$ cat config.mk
export PLATFORM = ihp-sg13g2
export DESIGN_NAME = icache
export DESIGN_NICKNAME = d
export VERILOG_FILES = /design/src/rtl/icache.sv
export SDC_FILE = /design/constraint.sdc
export NUM_CORES = 1
export LEC_CHECK = 0
export BUFFER_PORTS_ARGS = -buffer_cell sg13g2_buf_4
export CAP_MARGIN = 20
export CORE_MARGIN = 22
export CORE_UTILIZATION = 65
export DETAILED_ROUTE_END_ITERATION = 12
export MAX_ROUTING_LAYER = Metal4
export PLACE_DENSITY = 0.85
export SLEW_MARGIN = 20
export SYNTH_ARGS = -nofsm -noshare
export SYNTH_HDL_FRONTEND = slang
export SYNTH_SLANG_ARGS = --single-unit
$ cat constraint.sdc
create_clock -name CLK -period 3.2 [get_ports CLK]
set_clock_uncertainty 0.05 [all_clocks]
set_input_delay 0.16 -clock CLK [delete_from_list [all_inputs] [get_ports CLK]]
set_output_delay 0.16 -clock CLK [all_outputs]
set_load 0.02 [all_outputs]
$ cat src/rtl/icache.sv
// Direct-mapped, read-only instruction cache with 2-word blocks.
// Hits resolve combinationally in IDLE; misses fill the block via two memory transfers.
module icache #(
  parameter int SETS  = 16,
  parameter int IDX_W = $clog2(SETS),
  parameter int TAG_W = 32 - IDX_W - 3
) (
  input  logic        CLK,
  input  logic        RST,
  input  logic        imemREN,
  input  logic [31:0] imemaddr,
  input  logic        inv,
  output logic        ihit,
  output logic [31:0] imemload,
  output logic        iREN,
  output logic [31:0] iaddr,
  input  logic        iwait,
  input  logic [31:0] iload,
  output logic [1:0]  dbg_state_o
);

  typedef enum logic [1:0] {IDLE = 2'd0, FILL0 = 2'd1, FILL1 = 2'd2} state_t;

  state_t             state_q, state_d;
  logic [SETS-1:0]    valid_q;
  logic [TAG_W-1:0]   tag_q   [SETS];
  logic [31:0]        data0_q [SETS];
  logic [31:0]        data1_q [SETS];
  logic [TAG_W-1:0]   ftag_q, ftag_d;
  logic [IDX_W-1:0]   fidx_q, fidx_d;
  logic [31:0]        buf0_q, buf0_d;
  logic               fill_we;

  logic [IDX_W-1:0]   req_idx;
  logic [TAG_W-1:0]   req_tag;
  logic               hit;
  logic               unused_addr_bits;

  assign req_idx          = imemaddr[IDX_W+2:3];
  assign req_tag          = imemaddr[31:IDX_W+3];
  assign unused_addr_bits = ^imemaddr[1:0];
  assign dbg_state_o      = state_q;

  assign hit      = imemREN & valid_q[req_idx] & (tag_q[req_idx] == req_tag);
  assign ihit     = hit & (state_q == IDLE) & ~inv;
  assign imemload = ihit ? (imemaddr[2] ? data1_q[req_idx] : data0_q[req_idx]) : 32'd0;

  // Memory handshake: iREN requests the word at iaddr; a transfer completes on a
  // cycle with iREN & ~iwait, when iload is captured. While iwait is high the
  // request (iREN, iaddr) is held unchanged and iload is ignored.
  always_comb begin
    state_d = state_q;
    ftag_d  = ftag_q;
    fidx_d  = fidx_q;
    buf0_d  = buf0_q;
    fill_we = 1'b0;
    iREN    = 1'b0;
    iaddr   = 32'd0;
    case (state_q)
      IDLE: begin
        if (imemREN & ~hit & ~inv) begin
          state_d = FILL0;
          ftag_d  = req_tag;
          fidx_d  = req_idx;
        end
      end
      FILL0: begin
        iREN  = 1'b1;
        iaddr = {ftag_q, fidx_q, 3'b000};
        if (inv) begin
          state_d = IDLE;
        end else if (~iwait) begin
          buf0_d  = iload;
          state_d = FILL1;
        end
      end
      FILL1: begin
        iREN  = 1'b1;
        iaddr = {ftag_q, fidx_q, 3'b100};
        // Invalidate wins over a same-cycle completion: the line is not written.
        if (inv) begin
          state_d = IDLE;
        end else if (~iwait) begin
          fill_we = 1'b1;
          state_d = IDLE;
        end
      end
      default: state_d = IDLE;
    endcase
  end

  always_ff @(posedge CLK) begin
    if (RST) begin
      state_q <= IDLE;
      valid_q <= '0;
      ftag_q  <= '0;
      fidx_q  <= '0;
      buf0_q  <= '0;
    end else begin
      state_q <= state_d;
      ftag_q  <= ftag_d;
      fidx_q  <= fidx_d;
      buf0_q  <= buf0_d;
      if (inv) begin
        valid_q <= '0;
      end else if (fill_we) begin
        valid_q[fidx_q] <= 1'b1;
      end
    end
  end

  // Tag and data arrays carry no reset; valid_q alone qualifies them.
  always_ff @(posedge CLK) begin
    if (fill_we) begin
      tag_q[fidx_q]   <= ftag_q;
      data0_q[fidx_q] <= buf0_q;
      data1_q[fidx_q] <= iload;
    end
  end

endmodule

==> results of run 1 <==
## layout make-up
type	instances	area, um2	area share
clock buffer	241	10930	0.07094
clock inverter	1	5.443	0.00003532
inverter	15	83.46	0.0005416
multi-input combinational	2610	49760	0.3229
sequential	1503	73630	0.4778
tie	1505	10920	0.07088
timing repair buffer	929	8762	0.05686
## routing by layer
layer / up-vias / global-route usage
Metal4: 0 / 0.004615
Metal2: 20210 / 0.3198
Metal1: 21560 / -
Metal5: - / -
Metal3: 974 / 0.2088
## final timing paths
kind	end	cells past startpoint	startpoint
worst min register to register	valid_q[2]	2	valid_q[2]
worst max register to register	tag_q[1][18]	8	dbg_state_o[0]
worst max-delay path	imemload[1]	16	imemaddr[5]
worst min-delay path	ftag_q[13]	5	imemREN
## cell usage after synthesis, types with 2 or more instances
cell / instances / area [um2]
a21o_1: 31 / 393.7
a21oi_1: 77 / 698.5
a221oi_1: 7 / 101.6
a22oi_1: 6 / 65.09
and2_1: 66 / 598.8
and3_1: 8 / 101.6
and4_1: 9 / 130.6
buf_1: 371 / 2693
buf_2: 138 / 1252
buf_4: 29 / 420.9
buf_8: 24 / 566.1
dfrbpq_1: 1503 / 73630
inv_1: 14 / 76.20
mux2_1: 1502 / 27250
mux4_1: 407 / 15510
nand2_1: 115 / 834.6
nand2b_1: 20 / 181.4
nand3_1: 19 / 172.4
nand3b_1: 58 / 736.6
nand4_1: 38 / 413.7
nor2_1: 52 / 377.4
nor2b_1: 41 / 372.0
nor3_1: 26 / 235.9
nor3_2: 30 / 489.9
nor4_1: 13 / 141.5
o21ai_1: 39 / 353.8
or2_1: 9 / 81.65
or3_1: 7 / 88.91
or4_1: 2 / 29.03
xnor2_1: 20 / 290.3
xor2_1: 7 / 101.6
## timing repair
| item | in CTS | in global routing |
|---|---|---|
| setup buffers | 1 | 2 |
| endpoints found under the hold margin | 392 | 0 |
| hold buffers | 62 | 0 |
| endpoints found under the setup margin | 30 | 1 |
| pin swaps | 1 | 1 |
## power groups by stage
stage                     Clock [uW]  Sequential, uW  Combinational, uW
after floorplan                    0           25900               1280
after global placement             0           25900               1550
after detailed placement           0           25900               1570
after global routing           17200           25700               1790
final                          16500           25700               1690
after CTS                      16500           25700               1630
## tightest hold or removal path, cell delays in order
cell and delay [ps]:
buf_4 70, and2_1 120, nand3b_1 60, a21o_1 70
nand3_1 70
## stage by stage
stage	total power, uW	hold WS, ps
after floorplan	27140	219.6
after global placement	27460	230.1
after detailed placement	27490	233.7
after CTS	43850	9.799
after global routing	44670	38.87
final	43920	118.1
## state kept, by name, indices dropped and copies added (netlist names)
signal	count
data0_q	512
data1_q	512
tag_q	400
buf0_q	32
ftag_q	25
valid_q	16
fidx_q	4
dbg_state_o	2
## cells by family after synthesis
kind of cell,count (synthesis)
mux,1909
flops,1503
buf+inv,578
simple gates,514
compound gates,160
xor+xnor,27
other cells,2
==> flow_summary.toml, run 1 <==
[final_layout]
nNetsFinal = 6870
postLayoutCellArea_mm2 = 0.1541
fin_util = 0.7839
fillers = 6555
antenna_cells = 0
area_growth_pct = 19.95
drive_gt1_frac = 0.07716
mostFrequentLayoutCells = "dfrbpq_1, tiehi, mux2_1"
fin_cells = 6804

[die]
floorplan.initialDensity = 0.6535
core_mm2 = 0.1966
dieArea_mm2 = 0.2387
die_w_um = 488.6
rows = 117
die_h_um = 488.6
taps = 0
io_pins = 137

[worst_setup_path]
critPathKind = "input pin to output pin"
crit_fanout = 8
path_buf_inv = 8
critical_path.endpoint_type = "output pin"
cp.required_ps = 2990
cp_cell_sequence = "buf_4 -> buf_2 -> buf_2 -> buf_2 -> mux4_1 -> mux2_1 -> xor2_1 -> o21ai_1 -> nand4_1 -> a21oi_1 -> nand4_1 -> buf_4 -> buf_2 -> buf_2 -> nor3_1 -> buf_4"
start_kind = "input pin"
rrSetupSlack_ps = 550
critical_path.most_common_cell = "buf_2"
crit_path_top_delay_cell = "mux4_1"
path_delay_family = "buffers and inverters"
worst_ep_arrival_time_ps = 2820
slowest_delay_ps = 270

[power_and_ir_drop]
power_frac_clock = 0.376
p_leak_uw = 3.887
power_frac_seq = 0.585
peakVddDrop_v = 0.01214
internal_power_uw = 37420
p_sw_uw = 6496
switching_share = 0.1479
comb_power_share = 0.038
p_per_area_mw_per_mm2 = 285.0

[clock_tree]
ctsResizeCount = 0
cts_tree = "built"
cts_buffer_depth = 4
cts_max_level = 5
clk_pin_slew_worst_paths_ps = 20
clk_latency_ps = 430
clkSinkCount = 1503
clockRootBuffer = "buf_16"
cts_buffers = 237

[timing]
setup_ws_ps = 168.2
drv_fanout = 1
finalSetupViolCount = 0
period_share = 0.9474
maxSlewViolCount = 0
hold_violations = 0
finalSetupTns_ps = 0
period_minus_slack_ps = 3032
slew-limit-headroom = 0.6773
fmax_ghz = 0.3298
rsz0062_at_grt = "no"
worst_pin_slew_ps = 809.2

[logic_synthesis]
synth_comb_area_leader = "multiplexers"
synth-main-ff-cell = "dfrbpq_1"
synth_mux_area_frac = 0.3328
synth-seq-cells = 1503
synthCells = 4693
avgSynthCellArea_um2 = 27.37
synth_xor_xnor_area_share = 0.003051
yosysSeqAreaShare = 0.5731
synth_cell_types = 36
syn_area_mm2 = 0.1285
yosysWarnings = 1
synth-simple-area-share = 0.03891
synth-compound-area-share = 0.01255

[grt]
first_global_vias = 46330
grt_pass1_wl_um = 367200
track_usage = 0.1801
antenna_found_initial = 2
grt-ovfl-total = 0
grt_max_degree = 17

[drt]
top_layer = "Metal4"
totalWireLength_um = 245100
drt_first_pass_iters = 5
wl_metal2_um = 129900
vias = 42750
ant_nets = 0
viasPerCell = 6.283
drtIter0Drc = 2108
drc = 0
wl_per_cell_um = 36.02
dr_wl_metal3_um = 108000
dr_wl_metal4_um = 7153

[place]
placedCellCount = 6497
pre_cts_ws_ps = -132.2
io_buffers = 132
placed_area_mm2 = 0.1421
routabilityCongestion = 0.5918
dp_hpwl_um = 177000

[run_status]
violations = "fanout limit"
outcome = "finished, violations left"

[min_path]
min_path_type = "input pin to register"

[flow_run]
cap_viol_max_count = 0
Note: power is estimated with default switching activity, not from simulation.
==> run 2: changes to the inputs <==
--- a/config.mk
+++ b/config.mk
@@ -5,6 +5,7 @@
 export SDC_FILE = /design/constraint.sdc
 export NUM_CORES = 1
 export LEC_CHECK = 0
+export ABC_AREA = 1
 export BUFFER_PORTS_ARGS = -buffer_cell sg13g2_buf_4
 export CAP_MARGIN = 20
 export CORE_MARGIN = 22
==> run 2 against run 1 <==
Compared with the run above: the flow still finishes with violations (fanout limit); final cell count increased by 61%; flip-flop and latch count is the same; non-clock buffer count increased by 470; global-route usage up 3.4 points; die area rose by 5.4%; largest cell class unchanged.
==> flow_summary.toml, run 2 <==
[worst_setup_path]
start_kind = "input pin"
slowest_delay_ps = 230
critical_path.most_common_cell = "nand3_1"
crit_fanout = 8
path_buf_inv = 8
critical_path.endpoint_type = "output pin"
crit_path_top_delay_cell = "buf_1"
path_delay_family = "buffers and inverters"
cp.required_ps = 2990
critPathKind = "input pin to output pin"
worst_ep_arrival_time_ps = 2730
cp_cell_sequence = "buf_4 -> buf_8 -> buf_2 -> buf_1 -> buf_1 -> nand2_1 -> nand3_1 -> nand3_1 -> nand3_1 -> nand3_1 -> nand2_2 -> nand2_1 -> nor3_1 -> nand3b_1 -> nand3b_1 -> buf_4 -> buf_1 -> nor2_2 -> buf_4"

[clock_tree]
cts_buffers = 237
clkSinkCount = 1503
cts_max_level = 5
cts_tree = "built"
clockRootBuffer = "buf_16"
cts_buffer_depth = 4
ctsResizeCount = 0
clk_latency_ps = 440
clk_pin_slew_worst_paths_ps = 20

[logic_synthesis]
synth-main-ff-cell = "dfrbpq_1"
avgSynthCellArea_um2 = 15.80
yosysWarnings = 1
synth_most_common_cell = "nand2_1"
synthTopCellsByArea = "dfrbpq_1, o21ai_1, nand2_1"
syn_area_mm2 = 0.1361
synth-seq-cells = 1503
synthCells = 8619
synth_common_cells = "nand2_1, o21ai_1, dfrbpq_1"
synth_cell_types = 32
yosysSeqAreaShare = 0.5408
yosysTopAreaCellShare = 0.5408
synth_area_leader_cell = "dfrbpq_1"

[final_layout]
fin_util = 0.7761
nNetsFinal = 11040
antenna_cells = 0
reg_top3 = "data0_q x512, data1_q x512, tag_q x400"
drive_gt1_frac = 0.05977
mostFrequentLayoutCells = "nand2_1, o21ai_1, dfrbpq_1, tiehi, buf_1"
fillers = 8303
layout_commonest_cell = "nand2_1"
area_growth_pct = 18.29

[timing]
worst_pin_slew_ps = 901.5
finalSetupTns_ps = 0
drv_fanout = 1
fin_hold_ws_ps = 166.8
period_share = 0.9174
rsz0062_at_grt = "no"
slew-limit-headroom = 0.6405
period_minus_slack_ps = 2936
hold_violations = 0
maxSlewViolCount = 0
fmax_ghz = 0.3406
finalSetupViolCount = 0

[grt]
grt-ovfl-total = 0
grt_max_degree = 17
antenna_found_initial = 1
track_usage = 0.2138
metal4_usage = 0.01528
first_global_vias = 65440
grt_pass1_wl_um = 473000
gr-usage-metal2 = 0.3833
grt_busiest_layer = "Metal2"
grt_use_metal3 = 0.2370

[die]
rows = 120
taps = 0
die_w_um = 501.7
die_h_um = 501.7
core_mm2 = 0.2075
dieArea_mm2 = 0.2517
floorplan.initialDensity = 0.6561
io_pins = 137

[place]
io_buffers = 132
routabilityCongestion = 0.5987
dp_hpwl_um = 226100

[power_and_ir_drop]
p_per_area_mw_per_mm2 = 275.4
peakVddDrop_v = 0.01014
p_leak_uw = 3.981

[drt]
totalWireLength_um = 311600
drtIter0Drc = 5404
drc = 0
wl_per_cell_um = 28.39
ant_nets = 0
viasPerCell = 6.181
drt_first_pass_iters = 7
vias = 67850

[flow_run]
cap_viol_max_count = 0

[run_status]
outcome = "finished, violations left"
violations = "fanout limit"

[min_path]
min_path_type = "input pin to register"
## run 2: cell types whose count changed in the layout (fill, tap and decap cells not counted), moves of 407 or more
cell and change:
nand2_1 +1636, o21ai_1 +1551, mux2_1 -1502, nand3_1 +1012
nand2b_1 +919, buf_1 +514, mux4_1 -407
## run 2: repair_timing
item                                   CTS  global route
setup endpoints to repair                0             0
setup buffers                            0             0
hold buffers                            62             0
endpoints found under the hold margin  163             0
## run 2: area by class of cell
type / count / area (um2) / area share
sequential: 1503 / 73630 / 0.4572
multi-input combinational: 6005 / 51760 / 0.3214
timing repair buffer: 1399 / 11940 / 0.07417
clock buffer: 241 / 10930 / 0.06788
tie: 1505 / 10920 / 0.06783
inverter: 322 / 1842 / 0.01144
clock inverter: 1 / 5.443 / 0.00003380
## run 2: per-stage QoR
stage | power (uW) | cells | cell area [um2] | setup slack, ps
floorplan | 27270 | 10120 | 147100 | 1472
global placement | 27700 | 10670 | 149100 | 400.9
detailed placement | 27750 | 10670 | 149100 | 340.3
CTS | 44180 | 10980 | 161000 | 290.7
global route | 45110 | 10980 | 161000 | 28.00
finish | 44340 | 10980 | 161000 | 264.3
## run 2: worst register-to-register path, delay by kind of cell (launching register included)
kind / cells / stage delay (ps)
buf+inv: 4 / 930
simple gates: 3 / 1210
compound gates: 1 / 140
flops: 1 / 230
## run 2: routing by layer
metal,wire length [um],vias up
Metal5,0,-
Metal4,28180,0
Metal3,131700,3784
Metal2,151700,31260
Metal1,-,32800
## run 2: report_power, final
part / internal (uW) / switching [uW] / total, uW
registers: 25600 / 35.7 / 25600
logic: 610 / 1460 / 2070
clock network: 11000 / 5680 / 16600
## run 2: logic make-up (layout without fill, tap and decap cells)
logic type                after synthesis  after routing  synth area share
buffers and inverters                1109           1963           0.07886
DFF                                  1503           1503            0.5408
AOI/OAI and AO/OA                    1878           1878            0.1260
other                                   2           1505         0.0001066
xor gates and xnor gates                4              4         0.0004265
and+or+nand+nor                      4123           4123            0.2538
## run 2: path summary, 6_finish.rpt
check	startpoint	cells after the start	end	slack [ps]
setup reg to reg	dbg_state_o[1]	8	tag_q[0][2]	490
hold reg to reg	data1_q[1][15]	2	data1_q[1][15]	230
hold / removal	inv	5	valid_q[0]	170
setup / recovery	imemaddr[5]	19	imemload[4]	260
